### src/rtl/epb_sync_bridge_pkg.sv
// Shared definitions for the EPB synchronous bridge.
// Contents: FSM state encoding, read fill bit (all-ones on timeout),
// timeout event counter width and a saturating increment helper.
package epb_pkg;

    typedef enum logic [2:0] {
        StIdle   = 3'd0,
        StStrobe = 3'd1,
        StWait   = 3'd2,
        StReady  = 3'd3,
        StHold   = 3'd4
    } epb_state_e;

    // Width of the saturating timed-out-cycle counter.
    localparam int unsigned TO_CNT_W = 16;

    // Read data returned on a timed-out read is this bit replicated.
    localparam logic RD_FILL_BIT = 1'b1;

    function automatic logic [TO_CNT_W-1:0] sat_inc(input logic [TO_CNT_W-1:0] v);
        return (&v) ? v : v + 1'b1;
    endfunction

endpackage

### src/rtl/epb_sync_bridge_if.sv
// Bundle of EPB pad-side and internal register-bus signals for the bridge.
// Modports:
//   slave  - the bridge view (EPB slave, register-bus initiator)
//   master - the processor/decoder view (drives EPB, answers the register bus)
interface epb_sync_bridge_if
    import epb_pkg::*;
#(
    parameter int unsigned DATA_WIDTH = 16,
    parameter int unsigned ADDR_WIDTH = 23,
    parameter int unsigned GP_WIDTH   = 6
);
    localparam int unsigned BE_W = DATA_WIDTH / 8;
    localparam int unsigned BA_W = GP_WIDTH + ADDR_WIDTH;

    // EPB side
    logic                  epb_cs_n;
    logic                  epb_oe_n;
    logic                  epb_r_w_n;
    logic [BE_W-1:0]       epb_be_n;
    logic [ADDR_WIDTH-1:0] epb_addr;
    logic [GP_WIDTH-1:0]   epb_addr_gp;
    logic [DATA_WIDTH-1:0] epb_data_in;
    logic [DATA_WIDTH-1:0] epb_data_out;
    logic                  epb_data_oe_n;
    logic                  epb_rdy;
    logic                  epb_rdy_oe;

    // Internal register bus
    logic [BA_W-1:0]       bus_addr;
    logic [BE_W-1:0]       bus_be;
    logic [DATA_WIDTH-1:0] bus_wr_data;
    logic                  bus_wr_en;
    logic                  bus_rd_en;
    logic [DATA_WIDTH-1:0] bus_rd_data;
    logic                  bus_ack;

    logic [TO_CNT_W-1:0]   timeout_count;

    modport slave (
        input  epb_cs_n, epb_oe_n, epb_r_w_n, epb_be_n, epb_addr, epb_addr_gp, epb_data_in,
        output epb_data_out, epb_data_oe_n, epb_rdy, epb_rdy_oe,
        output bus_addr, bus_be, bus_wr_data, bus_wr_en, bus_rd_en,
        input  bus_rd_data, bus_ack,
        output timeout_count
    );

    modport master (
        output epb_cs_n, epb_oe_n, epb_r_w_n, epb_be_n, epb_addr, epb_addr_gp, epb_data_in,
        input  epb_data_out, epb_data_oe_n, epb_rdy, epb_rdy_oe,
        input  bus_addr, bus_be, bus_wr_data, bus_wr_en, bus_rd_en,
        output bus_rd_data, bus_ack,
        input  timeout_count
    );

endinterface

### src/rtl/epb_timeout_ctr.sv
// Per-transaction wait counter plus saturating count of timed-out cycles.
// Ports:
//   clk, rst        - clock, asynchronous active-high reset
//   i_clear         - load the wait counter with zero
//   i_en            - advance the wait counter (holds at terminal)
//   o_terminal      - wait counter equals TIMEOUT-1
//   i_event         - a cycle timed out; bump the event counter
//   o_event_count   - saturating timed-out-cycle count
module epb_timeout_ctr
    import epb_pkg::*;
#(
    parameter int unsigned TIMEOUT = 255
) (
    input  logic                clk,
    input  logic                rst,
    input  logic                i_clear,
    input  logic                i_en,
    output logic                o_terminal,
    input  logic                i_event,
    output logic [TO_CNT_W-1:0] o_event_count
);
    localparam logic [15:0] TERM = 16'(TIMEOUT - 1);

    logic [15:0]         r_count;
    logic [TO_CNT_W-1:0] r_events;

    assign o_terminal    = (r_count == TERM);
    assign o_event_count = r_events;

    always_ff @(posedge clk or posedge rst) begin
        if (rst) begin
            r_count <= '0;
        end else if (i_clear) begin
            r_count <= '0;
        end else if (i_en && !o_terminal) begin
            r_count <= r_count + 16'd1;
        end
    end

    always_ff @(posedge clk or posedge rst) begin
        if (rst) begin
            r_events <= '0;
        end else if (i_event) begin
            r_events <= sat_inc(r_events);
        end
    end

endmodule

### src/rtl/epb_sync_bridge.sv
// EPB slave bridge: registers the EPB inputs once, turns each EPB cycle into a
// single-cycle read/write strobe on the internal register bus, waits for
// bus_ack (bounded by TIMEOUT) and returns the EPB ready pulse.
// Ports:
//   epb_clk, epb_rst - clock, asynchronous active-high reset
//   epb              - slave modport carrying EPB pad signals, register bus
//                      signals and the timed-out-cycle count
module epb_sync_bridge
    import epb_pkg::*;
#(
    parameter int unsigned DATA_WIDTH = 16,
    parameter int unsigned ADDR_WIDTH = 23,
    parameter int unsigned GP_WIDTH   = 6,
    parameter int unsigned TIMEOUT    = 255
) (
    input logic               epb_clk,
    input logic               epb_rst,
    epb_sync_bridge_if.slave  epb
);
    localparam int unsigned BE_W = DATA_WIDTH / 8;
    localparam int unsigned BA_W = GP_WIDTH + ADDR_WIDTH;

    // Input stage S1
    logic                  r_s1_cs_n;
    logic                  r_s1_oe_n;
    logic                  r_s1_r_w_n;
    logic [BE_W-1:0]       r_s1_be_n;
    logic [ADDR_WIDTH-1:0] r_s1_addr;
    logic [GP_WIDTH-1:0]   r_s1_gp;
    logic [DATA_WIDTH-1:0] r_s1_data;

    // Transaction state
    epb_state_e            r_state, w_state_d;
    logic [BA_W-1:0]       r_bus_addr;
    logic [BE_W-1:0]       r_bus_be;
    logic [DATA_WIDTH-1:0] r_bus_wr_data;
    logic                  r_rnw;
    logic                  r_ack;
    logic                  w_ack_d;
    logic [DATA_WIDTH-1:0] r_rd_data;
    logic [DATA_WIDTH-1:0] r_data_out, w_data_out_d;

    logic w_latch;
    logic w_ctr_clear;
    logic w_ctr_en;
    logic w_ctr_term;
    logic w_to_event;
    logic w_drive_phase;

    always_ff @(posedge epb_clk or posedge epb_rst) begin
        if (epb_rst) begin
            r_s1_cs_n  <= 1'b1;
            r_s1_oe_n  <= 1'b1;
            r_s1_r_w_n <= 1'b1;
            r_s1_be_n  <= '1;
            r_s1_addr  <= '0;
            r_s1_gp    <= '0;
            r_s1_data  <= '0;
        end else begin
            r_s1_cs_n  <= epb.epb_cs_n;
            r_s1_oe_n  <= epb.epb_oe_n;
            r_s1_r_w_n <= epb.epb_r_w_n;
            r_s1_be_n  <= epb.epb_be_n;
            r_s1_addr  <= epb.epb_addr;
            r_s1_gp    <= epb.epb_addr_gp;
            r_s1_data  <= epb.epb_data_in;
        end
    end

    epb_timeout_ctr #(
        .TIMEOUT (TIMEOUT)
    ) u_timeout_ctr (
        .clk           (epb_clk),
        .rst           (epb_rst),
        .i_clear       (w_ctr_clear),
        .i_en          (w_ctr_en),
        .o_terminal    (w_ctr_term),
        .i_event       (w_to_event),
        .o_event_count (epb.timeout_count)
    );

    always_comb begin
        w_state_d    = r_state;
        w_ack_d      = 1'b0;
        w_data_out_d = r_data_out;
        w_latch      = 1'b0;
        w_ctr_clear  = 1'b0;
        w_ctr_en     = 1'b0;
        w_to_event   = 1'b0;
        unique case (r_state)
            StIdle: begin
                if (!r_s1_cs_n) begin
                    w_latch   = 1'b1;
                    w_state_d = StStrobe;
                end
            end
            StStrobe: begin
                w_ctr_clear = 1'b1;
                if (r_s1_cs_n) begin
                    w_state_d = StIdle;
                end else begin
                    // An ack alongside the strobe is held for WAIT's first cycle.
                    w_ack_d   = epb.bus_ack;
                    w_state_d = StWait;
                end
            end
            StWait: begin
                w_ctr_en = 1'b1;
                if (r_s1_cs_n) begin
                    w_state_d = StIdle;
                end else if (r_ack) begin
                    // Ack beats a simultaneous timeout.
                    if (r_rnw) w_data_out_d = r_rd_data;
                    w_state_d = StReady;
                end else if (w_ctr_term) begin
                    if (r_rnw) w_data_out_d = {DATA_WIDTH{RD_FILL_BIT}};
                    w_to_event = 1'b1;
                    w_state_d  = StReady;
                end else begin
                    w_ack_d = epb.bus_ack;
                end
            end
            StReady: w_state_d = StHold;
            StHold: begin
                if (r_s1_cs_n) w_state_d = StIdle;
            end
            default: w_state_d = StIdle;
        endcase
    end

    always_ff @(posedge epb_clk or posedge epb_rst) begin
        if (epb_rst) begin
            r_state       <= StIdle;
            r_ack         <= 1'b0;
            r_rd_data     <= '0;
            r_data_out    <= '0;
            r_bus_addr    <= '0;
            r_bus_be      <= '0;
            r_bus_wr_data <= '0;
            r_rnw         <= 1'b1;
        end else begin
            r_state    <= w_state_d;
            r_ack      <= w_ack_d;
            r_data_out <= w_data_out_d;
            if (w_ack_d) r_rd_data <= epb.bus_rd_data;
            if (w_latch) begin
                r_bus_addr    <= {r_s1_gp, r_s1_addr};
                r_bus_be      <= ~r_s1_be_n;
                r_bus_wr_data <= r_s1_data;
                r_rnw         <= r_s1_r_w_n;
            end
        end
    end

    assign w_drive_phase = (r_state == StReady) || (r_state == StHold);

    assign epb.bus_addr      = r_bus_addr;
    assign epb.bus_be        = r_bus_be;
    assign epb.bus_wr_data   = r_bus_wr_data;
    assign epb.bus_wr_en     = (r_state == StStrobe) && !r_rnw;
    assign epb.bus_rd_en     = (r_state == StStrobe) && r_rnw;
    assign epb.epb_data_out  = r_data_out;
    assign epb.epb_rdy       = (r_state == StReady);
    assign epb.epb_rdy_oe    = w_drive_phase;
    assign epb.epb_data_oe_n = !(w_drive_phase && r_rnw && !r_s1_oe_n);

endmodule
### src/flat_wrapper.sv
// flat-port wrapper written by rule: the top's interface ports become plain ports
module epb_sync_bridge_flat import epb_pkg::*;
#(
    parameter int unsigned DATA_WIDTH = 16,
    parameter int unsigned ADDR_WIDTH = 23,
    parameter int unsigned GP_WIDTH   = 6,
    parameter int unsigned TIMEOUT    = 255
)
  (epb_clk, epb_rst, epb_epb_cs_n, epb_epb_oe_n, epb_epb_r_w_n, epb_epb_be_n, epb_epb_addr, epb_epb_addr_gp, epb_epb_data_in, epb_epb_data_out, epb_epb_data_oe_n, epb_epb_rdy, epb_epb_rdy_oe, epb_bus_addr, epb_bus_be, epb_bus_wr_data, epb_bus_wr_en, epb_bus_rd_en, epb_bus_rd_data, epb_bus_ack, epb_timeout_count);
  epb_sync_bridge_if #(.DATA_WIDTH(DATA_WIDTH), .ADDR_WIDTH(ADDR_WIDTH), .GP_WIDTH(GP_WIDTH)) epb_i ();
  input logic epb_clk;
  input logic epb_rst;
  input wire logic [$bits(epb_i.epb_cs_n)-1:0] epb_epb_cs_n;
  input wire logic [$bits(epb_i.epb_oe_n)-1:0] epb_epb_oe_n;
  input wire logic [$bits(epb_i.epb_r_w_n)-1:0] epb_epb_r_w_n;
  input wire logic [$bits(epb_i.epb_be_n)-1:0] epb_epb_be_n;
  input wire logic [$bits(epb_i.epb_addr)-1:0] epb_epb_addr;
  input wire logic [$bits(epb_i.epb_addr_gp)-1:0] epb_epb_addr_gp;
  input wire logic [$bits(epb_i.epb_data_in)-1:0] epb_epb_data_in;
  output wire logic [$bits(epb_i.epb_data_out)-1:0] epb_epb_data_out;
  output wire logic [$bits(epb_i.epb_data_oe_n)-1:0] epb_epb_data_oe_n;
  output wire logic [$bits(epb_i.epb_rdy)-1:0] epb_epb_rdy;
  output wire logic [$bits(epb_i.epb_rdy_oe)-1:0] epb_epb_rdy_oe;
  output wire logic [$bits(epb_i.bus_addr)-1:0] epb_bus_addr;
  output wire logic [$bits(epb_i.bus_be)-1:0] epb_bus_be;
  output wire logic [$bits(epb_i.bus_wr_data)-1:0] epb_bus_wr_data;
  output wire logic [$bits(epb_i.bus_wr_en)-1:0] epb_bus_wr_en;
  output wire logic [$bits(epb_i.bus_rd_en)-1:0] epb_bus_rd_en;
  input wire logic [$bits(epb_i.bus_rd_data)-1:0] epb_bus_rd_data;
  input wire logic [$bits(epb_i.bus_ack)-1:0] epb_bus_ack;
  output wire logic [$bits(epb_i.timeout_count)-1:0] epb_timeout_count;
  assign epb_i.epb_cs_n = epb_epb_cs_n;
  assign epb_i.epb_oe_n = epb_epb_oe_n;
  assign epb_i.epb_r_w_n = epb_epb_r_w_n;
  assign epb_i.epb_be_n = epb_epb_be_n;
  assign epb_i.epb_addr = epb_epb_addr;
  assign epb_i.epb_addr_gp = epb_epb_addr_gp;
  assign epb_i.epb_data_in = epb_epb_data_in;
  assign epb_epb_data_out = epb_i.epb_data_out;
  assign epb_epb_data_oe_n = epb_i.epb_data_oe_n;
  assign epb_epb_rdy = epb_i.epb_rdy;
  assign epb_epb_rdy_oe = epb_i.epb_rdy_oe;
  assign epb_bus_addr = epb_i.bus_addr;
  assign epb_bus_be = epb_i.bus_be;
  assign epb_bus_wr_data = epb_i.bus_wr_data;
  assign epb_bus_wr_en = epb_i.bus_wr_en;
  assign epb_bus_rd_en = epb_i.bus_rd_en;
  assign epb_i.bus_rd_data = epb_bus_rd_data;
  assign epb_i.bus_ack = epb_bus_ack;
  assign epb_timeout_count = epb_i.timeout_count;
  epb_sync_bridge #(.DATA_WIDTH(DATA_WIDTH), .ADDR_WIDTH(ADDR_WIDTH), .GP_WIDTH(GP_WIDTH), .TIMEOUT(TIMEOUT)) u_core (.epb_clk(epb_clk), .epb_rst(epb_rst), .epb(epb_i));
endmodule
### config.mk
export PLATFORM = ihp-sg13g2
export DESIGN_NAME = epb_sync_bridge_flat
export DESIGN_NICKNAME = d
export VERILOG_FILES = /design/src/rtl/epb_sync_bridge_pkg.sv /design/src/rtl/epb_sync_bridge_if.sv /design/src/rtl/epb_timeout_ctr.sv /design/src/rtl/epb_sync_bridge.sv /design/src/flat_wrapper.sv
export SDC_FILE = /design/constraint.sdc
export NUM_CORES = 1
export LEC_CHECK = 0
export BUFFER_PORTS_ARGS = -buffer_cell sg13g2_buf_4
export CORE_ASPECT_RATIO = 0.8
export CORE_MARGIN = 20
export CORE_UTILIZATION = 37
export CTS_BUF_LIST = sg13g2_buf_8
export DETAILED_ROUTE_END_ITERATION = 6
export PLACE_DENSITY = 0.59
export SETUP_SLACK_MARGIN = 0.3
export SLEW_MARGIN = 40
export SYNTH_ARGS = -nofsm -noshare
export SYNTH_HDL_FRONTEND = slang
export SYNTH_HIERARCHICAL = 1
export SYNTH_SLANG_ARGS = --single-unit
### constraint.sdc
create_clock -name epb_clk -period 7.7 [get_ports epb_clk]
set_input_delay 1.54 -clock epb_clk [delete_from_list [all_inputs] [get_ports epb_clk]]
set_output_delay 1.54 -clock epb_clk [all_outputs]
set_load 0.01 [all_outputs]
# Yosys cells after proc, flatten, opt, wreduce, memory -nomap -nowiden
# Cells that the tools add are included.
word_totals:
  out_inout_bits: 84
  in_bits: 69
  ff_bits: 166
  word_cells: 73
classes:
  bitwise: 3
  n_eq_ne: 8
  addsub: 2
  n_mux: 26
  n_reduce_logical: 17
op_table:
  columns: ["operator", "count"]
  rows:
  - ["16-bit two-way mux", 6]
  - ["16-bit by 1-bit adder with 16-bit output (second input constant)", 2]
  - ["16-bit by 8-bit equality test with 1-bit output (second input constant)", 1]
  - ["16-bit AND reduction", 1]
  - ["3-bit two-way mux", 5]
  - ["3-bit one-hot mux with 5 select lines", 1]
  - ["1-bit two-way mux", 12]
  - ["3-bit by 2-bit equality test with 1-bit output (second input constant)", 2]
  - ["1-bit logical AND", 5]
  - ["1-bit logical NOT", 4]
  - ["4-bit by 2-bit != test with 1-bit output (second input constant)", 1]
  - ["4-bit AND reduction", 1]
  - ["2-bit nonzero test", 2]
  - ["3-bit by 1-bit equality test with 1-bit output (second input constant)", 1]
  - ["3-bit equality test (second input constant)", 1]
  - ["3-bit logical NOT", 1]
  - ["3-bit AND reduction", 1]
  - ["2-bit two-way mux", 1]
  - ["2-bit by 1-bit != test with 1-bit output (second input constant)", 1]
  - ["2-bit != test (second input constant)", 1]
  - ["1-bit NOT", 2]
  - ["2-bit NOT", 1]
  - ["1-bit one-hot mux with 2 select lines", 1]
  - ["2-bit AND reduction", 1]
  - ["1-bit logical OR", 1]

# Longest topological paths before layout
# Gate-level depths: netlist of the first run.
depth:
  word_depth: 6
  mapped_depth: 9
  ltp_nobuf: 9

# Cells and area by module
# Netlist of the first run, hierarchy kept.
modules_own_cells:
  columns: ["module", "cells_per_inst", "seq_area_each_um2", "area_per_inst_um2", "instances"]
  rows:
  - ["epb_sync_bridge", 292, 6564.5, 8556.7, 1]
  - ["epb_timeout_ctr", 160, 1567.6, 2835.9, 1]

# Least setup slack after synthesis of the first run
# Ideal clock, no wire load.
synth_timing:
  kind: "register to output"
  start: "reg u_core.r_state[0]"
  end: "out epb_bus_rd_en"
  path_buffers: 0
  setup_slack_ps: 5388
  required_time_ps: 6160
  path_stages_with_launch: 4
  arrival_time_ps: 772
  cell_sequence: "dfrbpq_1 nor2b_1 nor2b_1 nor2b_1"
synth_via:
  elab_chain_len: 2
synth_lines:
  columns: ["element", "line", "text"]
  rows:
  - ["from (decl)", "epb_sync_bridge.sv:33", "epb_state_e r_state, w_state_d;"]
  - ["from (signal assigned)", "epb_sync_bridge.sv:133", "r_state <= StIdle;"]
  - ["from (signal assigned)", "epb_sync_bridge.sv:142", "r_state <= w_state_d;"]
  - ["3-bit by 1-bit equality test with 1-bit output", "epb_sync_bridge.sv:161", "assign epb.bus_rd_en = (r_state == StStrobe) && r_rnw;"]
  - ["1-bit logical AND", "epb_sync_bridge.sv:161", null]
  - ["to (decl)", "flat_wrapper.sv:28", "output wire logic [$bits(epb_i.bus_rd_en)-1:0] epb_bus_rd_en;"]
# No other way between the ends.

==> metrics.yaml, run 1 <==
global_routing:
  grt_start_max_net_pins: 17
  grt_pass1_wl_um: 32900
  grt_usage_pct: 6.28
  overflow: 0
  antenna_found_initial: 0
  grt_pass1_vias: 4469
route:
  ant_nets: 0
  route.metal3.wl_um: 9540
  vias_per_cell: 5.90
  finalWirelength_um: 21700
  vias: 4070
  drtIter0Drc: 200
  dr.pass1.iters: 4
  wl_metal4_um: 208
  wl_metal2_um: 11900
  wire_per_inst_um: 31.4
  drc: 0
sta:
  holdWs_ps: 299
  slew_violations: 0
  post-route-min-period_ps: 2790
  tns_ps: 0
  max_slew.worst_pin.slew_ps: 508
  drv_fanout: 1
  finalWorstSetupSlack_ps: 4910
  slew-limit-headroom_pct: 79.7
  post-route-period-util_pct: 36.2
  fmax_mhz: 359
  hold_viol_final: 0
  rsz0062_at_grt: "false"
  setup_viol_count_final: 0
  fin_skew_ps: 10.1
final_layout:
  fillCellCount: 1584
  utilization_pct: 50.6
  area_growth_pct: 31.6
  drive_above_1_share_pct: 31.0
  antenna_cells: 0
  nets: 755
yosys:
  yosys_register_bits: 166
  syn_area_um2: 11400
  synth_area_leaders: "dfrbpq_1, mux2_1, nor2_1"
  synth_area_per_cell_um2: 25.2
  syn_nets: 521
  synth_common_cells: "dfrbpq_1, mux2_1, nor2_1"
  synthDistinctLibCells: 32
  yosys.area.top_type: "dfrbpq_1"
  synth_top_area_share_pct: 71.4
  postSynthCellCount: 452
  synth_flop_cell: "dfrbpq_1"
  yosysWarnings: 5
  yosysSeqAreaShare_pct: 71.4
  synth_most_common_cell: "dfrbpq_1"
critical_path:
  path_buf_inv: 8
  worstSetupPathType: "primary input to asynchronous set/reset pin"
  cpMostUsedCell: "buf_1"
  critPathRequiredTime_ps: 7840
  cpLargestDelayFamily: "buffers and inverters"
  slowest_stage: "buf_1"
  critical_path_arrival_ps: 2920
  crit_chain: "buf_4 -> inv_1 -> buf_1 -> buf_1 -> buf_1 -> buf_1 -> buf_1 -> buf_1"
  max_stage_delay_ps: 210
  worst-path-max-fanout: 7
  worstSetupStartpointType: "primary input"
  cp-end-kind: "asynchronous set/reset pin"
pwr:
  peakVddDrop_uv: 3670
  cellLeakagePower_uw: 1.04
  p_total_uw: 2810
  power.density_nw_per_um2: 188
floorplan:
  die_x_um: 236
  num_rows: 40
  core_region_area_um2: 29600
  io_pins: 153
  start_util_pct: 38.5
  die_h_um: 197
  die-area_um2: 46500
  n_tap_cell: 0
placement:
  place_congestion: 0.540
  hpwl_um: 17000
  dp_worst_setup_slack_ps: 4580
  numPortBuffers: 152
flow_run:
  maxCapViolCount: 0
clocking:
  cts_buffers: 49
  postCtsSetupBuffers: 0
  cts_buffer_depth: 3
  h-tree-depth: 5
  ctsHoldBuffers: 0
  insertion_delay_ps: 310
  ctsResizeCount: 0
  cts_root_buf: "buf_8"
  path_clk_slew_ps: 30
  numClockSinks: 166
  cts_tree: "built"
min_path:
  hold_path_class: "flip-flop to flip-flop"
run_status:
  violations: "max-fanout violations"
  status: "finished, violations left"
[metrics by stage]
stage,area (um^2),instances
CTS,15000,690
detailed placement,13800,635
finish,15000,690
global placement,13800,635
global route,15000,690
floorplan,11400,452
[layout by cell type (no fill, tap or decap)]
cell / instances
xnor2_1: 11
a21oi_2: 1
nand3_1: 12
and2_1: 9
and3_1: 2
nand2b_1: 5
mux2_2: 7
xor2_1: 6
or4_1: 1
buf_1: 42
nor3_2: 1
nand3b_1: 1
mux2_1: 58
a22oi_1: 1
buf_8: 49
nor4_1: 8
nor4_2: 1
nor2_2: 1
a21oi_1: 31
nor2_1: 43
nor2b_2: 1
and4_1: 5
nand2b_2: 1
buf_4: 152
or3_1: 2
nand2_1: 10
dfrbpq_1: 166
nor3_1: 3
nand4_1: 11
inv_1: 22
nor2b_1: 23
o21ai_1: 4
[metal layers]
metal   vias up  share of wire [%]  track usage [%]
Metal4        0               0.96                0
Metal5        -                  0                0
Metal1     2161                  -                -
Metal3       37                 44             10.0
Metal2     1872                 55             15.7
[registers in the layout (all words and copies together) (netlist names)]
signal and cells:
u_core/r_rnw 1, u_core/r_ack 1, u_core/r_s1_gp 6, u_core/epb.bus_addr 29
u_core/r_s1_oe_n 1, u_core/r_rd_data 16, u_core/u_timeout_ctr/o_event_count 16, u_core/r_s1_r_w_n 1
u_core/r_state 3, u_core/u_timeout_ctr/r_count 16, u_core/epb.bus_be 2, u_core/r_s1_cs_n 1
u_core/r_s1_addr 23, u_core/epb.bus_wr_data 16, u_core/r_s1_data 16, u_core/epb.epb_data_out 16
u_core/r_s1_be_n 2
[cell type report]
class	instances	area [um^2]	share of cell area [%]
clock buffer	49	1160	7.71
timing repair buffer	194	2510	16.8
inverter	16	87.1	0.581
sequential	166	8130	54.2
clock inverter	6	32.7	0.218
multi-input combinational	259	3070	20.5
[cell families after synthesis]
logic type / after synthesis / synth area share (%)
muxes: 65 / 10.5
and+or+nand+nor: 140 / 11.3
buffers and inverters: 27 / 1.66
xor gates and xnor gates: 17 / 2.17
AOI/OAI and AO/OA: 37 / 3.01
DFF: 166 / 71.4
[worst register-to-register path: cells and delay by family (launching register included)]
kind,cells,stage delay [ps]
buffers and inverters,1,50
DFF,1,210
muxes,1,150
and+or+nand+nor,7,1720
[power breakdown]
part | switching, uW | internal (uW)
combinational | 197 | 333
clock | 251 | 468
sequential | 95.4 | 1470
total | 544 | 2270
[path summary, 6_finish.rpt]
path | startpoint | end | slack (ps) | depth (start not counted)
max | epb_rst | u_core/epb.bus_be[1] | 4910 | 8
min | u_core/r_s1_addr[1] | u_core/epb.bus_addr[1] | 300 | 1
max reg2reg | u_core/u_timeout_ctr/r_count[4] | u_core/u_timeout_ctr/o_event_count[14] | 5450 | 9
min reg2reg | u_core/r_s1_addr[1] | u_core/epb.bus_addr[1] | 300 | 1
max in group epb_clk | u_core/r_state[0] | epb_bus_rd_en | 4920 | 4
min in group asynchronous | epb_rst | u_core/u_timeout_ctr/o_event_count[11] | 1530 | 2
Power figures use the tool's default switching activity.
==> run 2: changes to the inputs <==
--- a/config.mk
+++ b/config.mk
@@ -11,7 +11,7 @@
 export CORE_UTILIZATION = 37
 export CTS_BUF_LIST = sg13g2_buf_8
 export DETAILED_ROUTE_END_ITERATION = 6
-export PLACE_DENSITY = 0.59
+export PLACE_DENSITY = 0.61
 export SETUP_SLACK_MARGIN = 0.3
 export SLEW_MARGIN = 40
 export SYNTH_ARGS = -nofsm -noshare
==> constraint.sdc (replaced) <==
create_clock -name epb_clk -period 2.4 [get_ports epb_clk]
set_input_delay 0.48 -clock epb_clk [delete_from_list [all_inputs] [get_ports epb_clk]]
set_output_delay 0.48 -clock epb_clk [all_outputs]
set_load 0.01 [all_outputs]
==> run 2 against run 1 <==
  * The flow still finishes with violations (max-fanout violations)
  * Final cell count increased by 0.87%
  * Setup slack got worse by 4400 ps
  * Non-clock buffer count is 6 higher
  * Hold slack got worse by 39 ps
  * Count of clock-buffer cells in the layout unchanged
  * Sequential power grew to 3.2 times the previous value
  * Largest cell class unchanged
  * First-iteration DRC count is 15% lower
  * Core utilization increased by 0.18 points
  * Register-to-register slack got worse by 5000 ps
  * Wire length shrank 1.0%
  * Via count increased by 0.29%
  * Die area did not move
==> metrics.yaml, run 2 (synthesized netlist as in run 1, its figures left out) <==
run_status:
  status: "finished, violations left"
  violations: "max-fanout violations"
critical_path:
  r2r_cells: 10  # +1
  r2r-start: "u_core/u_timeout_ctr/r_count[2]"
  worstSetupPathType: "flip-flop to flip-flop"
  cpLargestDelayFamily: "simple AND/OR/NAND/NOR gates"
  max_stage_delay_ps: 290  # +80 ps
  critical_path_arrival_ps: 2090  # -830 ps
  cpMostUsedCell: "and2_1"
  crit_cells: 10  # +2
  worst-path-max-fanout: 5  # -2
  critPathRequiredTime_ps: 2570  # -5270 ps
  crit_chain: "and2_1 -> nand4_1 -> nor2_1 -> inv_1 -> nor4_1 -> buf_1 -> and2_1 -> and2_1 -> and4_1 -> xor2_1"
  slowest_stage: "nor4_1"
  path_buf_inv: 2  # -6
  worstReg2RegEnd: "u_core/u_timeout_ctr/o_event_count[7]"
  worstSetupStartpointType: "flip-flop"
  cp-end-kind: "flip-flop"
  reg2reg_slack_ps: 490  # -4960 ps
  startpoint: "u_core/u_timeout_ctr/r_count[2]"
clocking:
  h-tree-depth: 5  # unchanged
  path_clk_slew_ps: 30  # about the same
  cts_buffers: 49  # unchanged
  cts_buffer_depth: 3  # unchanged
  postCtsSetupBuffers: 0  # unchanged
  ctsHoldBuffers: 0  # unchanged
  insertion_delay_ps: 310  # about the same
  cts_root_buf: "buf_8"
  cts_tree: "built"
  ctsResizeCount: 0  # unchanged
  numClockSinks: 166  # unchanged
sta:
  setup_viol_count_final: 0  # unchanged
  hold_viol_final: 0  # unchanged
  tns_ps: 0  # unchanged
  rsz0062_at_grt: "false"
  post-route-period-util_pct: 79.6
  slew-limit-headroom_pct: 85.0  # +5.2 points
  fin_skew_ps: 7.34  # -2.80 ps
  post-route-min-period_ps: 1910
  holdWs_ps: 260  # -39.4 ps
  drv_fanout: 1  # unchanged
  slew_violations: 0  # unchanged
  finalWorstSetupSlack_ps: 489  # -4430 ps
  fmax_mhz: 523
  max_slew.worst_pin.slew_ps: 377  # -132 ps
pwr:
  intPower_uw: 7280  # +220%
  switching_power_uw: 1720  # +220%
  power.density_nw_per_um2: 598  # +220%
  peakVddDrop_uv: 7170  # +96%
  combPwrFrac_pct: 18.8  # about the same
  cellLeakagePower_uw: 1.04  # about the same
  switching_share_pct: 19.1  # -0.25 points
  sequentialPowerShare_pct: 55.6  # about the same
  clkPwrFrac_pct: 25.6  # about the same
floorplan:
  die_x_um: 236  # unchanged
  die-area_um2: 46500  # unchanged
  n_tap_cell: 0  # unchanged
  die_h_um: 197  # unchanged
  core_region_area_um2: 29600  # unchanged
  num_rows: 40  # unchanged
  start_util_pct: 38.5  # unchanged
  io_pins: 153  # unchanged
placement:
  dp.cells: 640  # +0.79%
  dp_worst_setup_slack_ps: 400  # -4180 ps
  hpwl_um: 16700  # -2.0%
  place_congestion: 0.524  # -2.9%
  numPortBuffers: 152  # unchanged
route:
  dr.pass1.iters: 4  # unchanged
  finalWirelength_um: 21500  # -1.0%
  vias_per_cell: 5.86  # -0.57%
  drtIter0Drc: 170  # -15%
  ant_nets: 0  # unchanged
  drc: 0  # unchanged
  wire_per_inst_um: 30.8  # -1.9%
  vias: 4082  # +0.29%
global_routing:
  grt_pass1_wl_um: 32900  # about the same
  grt_pass1_vias: 4515  # +1.0%
  antenna_found_initial: 0  # unchanged
  grt_usage_pct: 6.25  # -0.027 points
  grt_start_max_net_pins: 17  # unchanged
  overflow: 0  # unchanged
final_layout:
  final_cell_mix: "dfrbpq_1, buf_4, mux2_1, buf_8, buf_1"
  stdcell_count: 696  # +0.87%
  largest_register_ffs: 29  # unchanged
  utilization_pct: 50.8  # +0.18 points
  mostFrequentLayoutCell: "dfrbpq_1"
  area_growth_pct: 32.0
  antenna_cells: 0  # unchanged
  nets: 761  # +0.79%
  drive_above_1_share_pct: 31.5  # +0.45 points
min_path:
  whs_path_depth: 1  # unchanged
  hold_path.startpoint: "epb_epb_addr[9]"
  hold_path_class: "primary input to flip-flop"
  min_to: "u_core/r_s1_addr[9]"
flow_run:
  maxCapViolCount: 0  # unchanged
==> run 2: cell count changes in the layout (fill, tap and decap cells not counted) <==
cell	previous run	this run
buf_2	0	4
buf_1	42	44
inv_1	22	21
inv_2	0	1
==> run 2: layout make-up <==
class	instances	area [um^2]
fillers	1576	14600
inverters	16	88.9
flip-flops and latches	166	8130
repair buffers	200	2560
clock buffers	49	1160
clock inverters	6	32.7
multi-input cells	259	3070
==> run 2: stage by stage <==
stage          cell area [um^2]  power (uW)
3_3_place_gp              13800        6750
4_1_cts                   15000        9100
2_1_floorplan             11400        5790
3_5_place_dp              13800        6780
6_report                  15000        9000
5_1_grt                   15000        9370
==> run 2: worst max-delay path by stage <==
stage	end	slack [ps]
4_1_cts	u_core/u_timeout_ctr/o_event_count[14]	390
2_1_floorplan	u_core/epb.bus_addr[0]	540
5_1_grt	u_core/u_timeout_ctr/o_event_count[14]	310
3_5_place_dp	u_core/u_timeout_ctr/o_event_count[14]	400
6_report	u_core/u_timeout_ctr/o_event_count[7]	490
3_3_place_gp	u_core/u_timeout_ctr/o_event_count[14]	490
==> run 2: metal layers <==
layer,vias to the layer above,wire length (um),GRT usage [%]
Metal4,0,78,0
Metal5,-,0,0
Metal2,1876,12400,16.1
Metal1,2181,-,-
Metal3,25,8950,9.58
==> run 2: power by group through the flow <==
stage               Sequential, uW  Combinational [uW]  Clock, uW
floorplan                     5050                 744          0
global placement              5040                1710          0
detailed placement            5040                1730          0
CTS                           5020                1740       2340
global route                  5080                1830       2460
finish                        5010                1690       2300
==> run 3: changes to the inputs <==
--- a/config.mk
+++ b/config.mk
@@ -11,7 +11,7 @@
 export CORE_UTILIZATION = 37
 export CTS_BUF_LIST = sg13g2_buf_8
 export DETAILED_ROUTE_END_ITERATION = 6
-export PLACE_DENSITY = 0.61
+export PLACE_DENSITY = 0.59
 export SETUP_SLACK_MARGIN = 0.3
 export SLEW_MARGIN = 40
 export SYNTH_ARGS = -nofsm -noshare
==> constraint.sdc (replaced) <==
create_clock -name epb_clk -period 1.9 [get_ports epb_clk]
set_input_delay 0.38 -clock epb_clk [delete_from_list [all_inputs] [get_ports epb_clk]]
set_output_delay 0.38 -clock epb_clk [all_outputs]
set_load 0.01 [all_outputs]
==> run 3 against run 2 <==
  * The run still ends with max-fanout violations unresolved
  * First-iteration DRC count shrank 4.1%
  * Sequential share of layout area shrank 1.1 points
  * Count of clock-buffer cells in the layout is the same
  * Non-clock buffer count grew 21
  * Global-route usage is essentially flat
  * Clock power grew 26%
  * Critical path type unchanged
==> metrics.yaml, run 3 (synthesized netlist as in run 1, its figures left out) <==
placement:
  numPortBuffers: 152  # unchanged
  place_congestion: 0.535  # +2.1%
  hpwl_um: 16400  # -1.3%
route:
  ant_nets: 0  # unchanged
  finalWirelength_um: 21500  # about the same
  dr.pass1.iters: 4  # unchanged
  wire_per_inst_um: 29.9  # -3.0%
  vias_per_cell: 5.73  # -2.3%
  drc: 0  # unchanged
  vias: 4108  # +0.64%
  drtIter0Drc: 163  # -4.1%
final_layout:
  largest_register_ffs: 29  # unchanged
  final_cell_mix: "dfrbpq_1, buf_4, mux2_1, buf_1, buf_8"
  fillCellCount: 1565  # -0.70%
  drive_above_1_share_pct: 34.7  # +3.3 points
  antenna_cells: 0  # unchanged
  area_growth_pct: 35.0
  nets: 782  # +2.8%
  mostFrequentLayoutCell: "dfrbpq_1"
sta:
  post-route-period-util_pct: 81.0  # +1.4 points
  drv_fanout: 1  # unchanged
  slew-limit-headroom_pct: 88.8  # +3.8 points
  post-route-min-period_ps: 1540  # -372 ps
  slew_violations: 0  # unchanged
  max_slew.worst_pin.slew_ps: 280  # -96.3 ps
  hold_viol_final: 0  # unchanged
  setup_viol_count_final: 0  # unchanged
  fin_skew_ps: 6.09  # -1.25 ps
  fmax_mhz: 650  # +24%
  rsz0062_at_grt: "true"
  tns_ps: 0  # unchanged
clocking:
  cts_buffer_depth: 3  # unchanged
  h-tree-depth: 5  # unchanged
  insertion_delay_ps: 300  # about the same
  numClockSinks: 166  # unchanged
  cts_root_buf: "buf_8"
  cts_tree: "built"
  cts_buffers: 49  # unchanged
  path_clk_slew_ps: 30  # about the same
pwr:
  peakVddDrop_uv: 31300  # +340%
  cellLeakagePower_uw: 1.02  # -1.6%
  p_total_uw: 11400  # +27%
  power.density_nw_per_um2: 744  # +24%
global_routing:
  overflow: 0  # unchanged
  grt_start_max_net_pins: 17  # unchanged
  grt_usage_pct: 6.23  # -0.023 points
  antenna_found_initial: 0  # unchanged
  grt_pass1_wl_um: 32800  # -0.24%
  grt_pass1_vias: 4510  # -0.11%
critical_path:
  critical_path_arrival_ps: 1710  # -380 ps
  worst-path-max-fanout: 5  # unchanged
  worstSetupPathType: "flip-flop to flip-flop"
  cp-end-kind: "flip-flop"
  critPathRequiredTime_ps: 2070  # -500 ps
  worstSetupStartpointType: "flip-flop"
run_status:
  violations: "max-fanout violations"
  status: "finished, violations left"
flow_run:
  maxCapViolCount: 0  # unchanged
floorplan:
  die-area_um2: 46500  # unchanged
  die_h_um: 197  # unchanged
  die_x_um: 236  # unchanged
  io_pins: 153  # unchanged
  n_tap_cell: 0  # unchanged
  start_util_pct: 38.5  # unchanged
  num_rows: 40  # unchanged
  core_region_area_um2: 29600  # unchanged
min_path:
  hold_path_class: "primary input to flip-flop"
-- run 3: cell types whose count changed in the layout (fill, tap and decap cells not counted), sizes merged --
cell / previous run / this run
buf: 249 / 270
-- run 3: through the flow --
step	instances	cell area (um^2)	hold slack, ps	util [%]	worst slack [ps]
2_1_floorplan	452	11400	289	-	303
3_3_place_gp	641	13900	290	47.0	218
3_5_place_dp	641	13900	291	47.0	183
4_1_cts	701	15200	143	51.3	285
5_1_grt	717	15400	127	51.9	233
6_report	717	15400	166	51.9	361
-- run 3: routing by layer --
metal   share of wire, %  GRT usage (%)  wire [um]
Metal5                 0              0          0
Metal4              0.58              0        125
Metal3                42           9.67       8950
Metal2                58           15.9      12400
-- run 3: power breakdown --
group	internal [uW]	switching [uW]
Clock	1890	1000
Combinational	1400	803
Sequential	5950	379
Total	9250	2190
-- run 3: area by class of cell --
| cell class | instances | area, um^2 | share of cell area [%] |
|---|---|---|---|
| Inverter | 16 | 94.3 | 0.614 |
| Multi-Input combinational cell | 259 | 3140 | 20.4 |
| Clock buffer | 49 | 1160 | 7.52 |
| Sequential cell | 166 | 8150 | 53.0 |
| Clock inverter | 6 | 32.7 | 0.212 |
| Timing Repair Buffer | 221 | 2810 | 18.2 |
-- run 3: worst paths after layout --
check,from,slack [ps],end,cells after the start
max,u_core/u_timeout_ctr/r_count[15],360,u_core/u_timeout_ctr/o_event_count[7],10
min,epb_epb_data_in[12],170,u_core/r_s1_data[12],1
max reg2reg,u_core/u_timeout_ctr/r_count[15],360,u_core/u_timeout_ctr/o_event_count[7],10
min reg2reg,u_core/r_s1_be_n[1],300,u_core/epb.bus_be[1],1
max in group asynchronous,epb_rst,990,u_core/u_timeout_ctr/o_event_count[10],4
min in group asynchronous,epb_rst,320,u_core/r_rd_data[11],2
-- run 3: timing repair --
| action | in CTS | in global routing |
|---|---|---|
| hold buffers | 0 | 0 |
| endpoints found under the setup margin | 12 | 37 |
| setup buffers | 5 | 16 |
| pin swaps | 7 | 11 |
| gates resized for setup | 5 | 15 |
-- run 3: critical path, stage by stage, from the launching register on --
cell	delay, ps
dfrbpq_2	190
nor4_2	140
nand4_1	160
nor2_2	100
inv_2	40
nor4_2	110
buf_2	130
and2_2	120
and2_2	110
and4_1	190
xor2_1	110
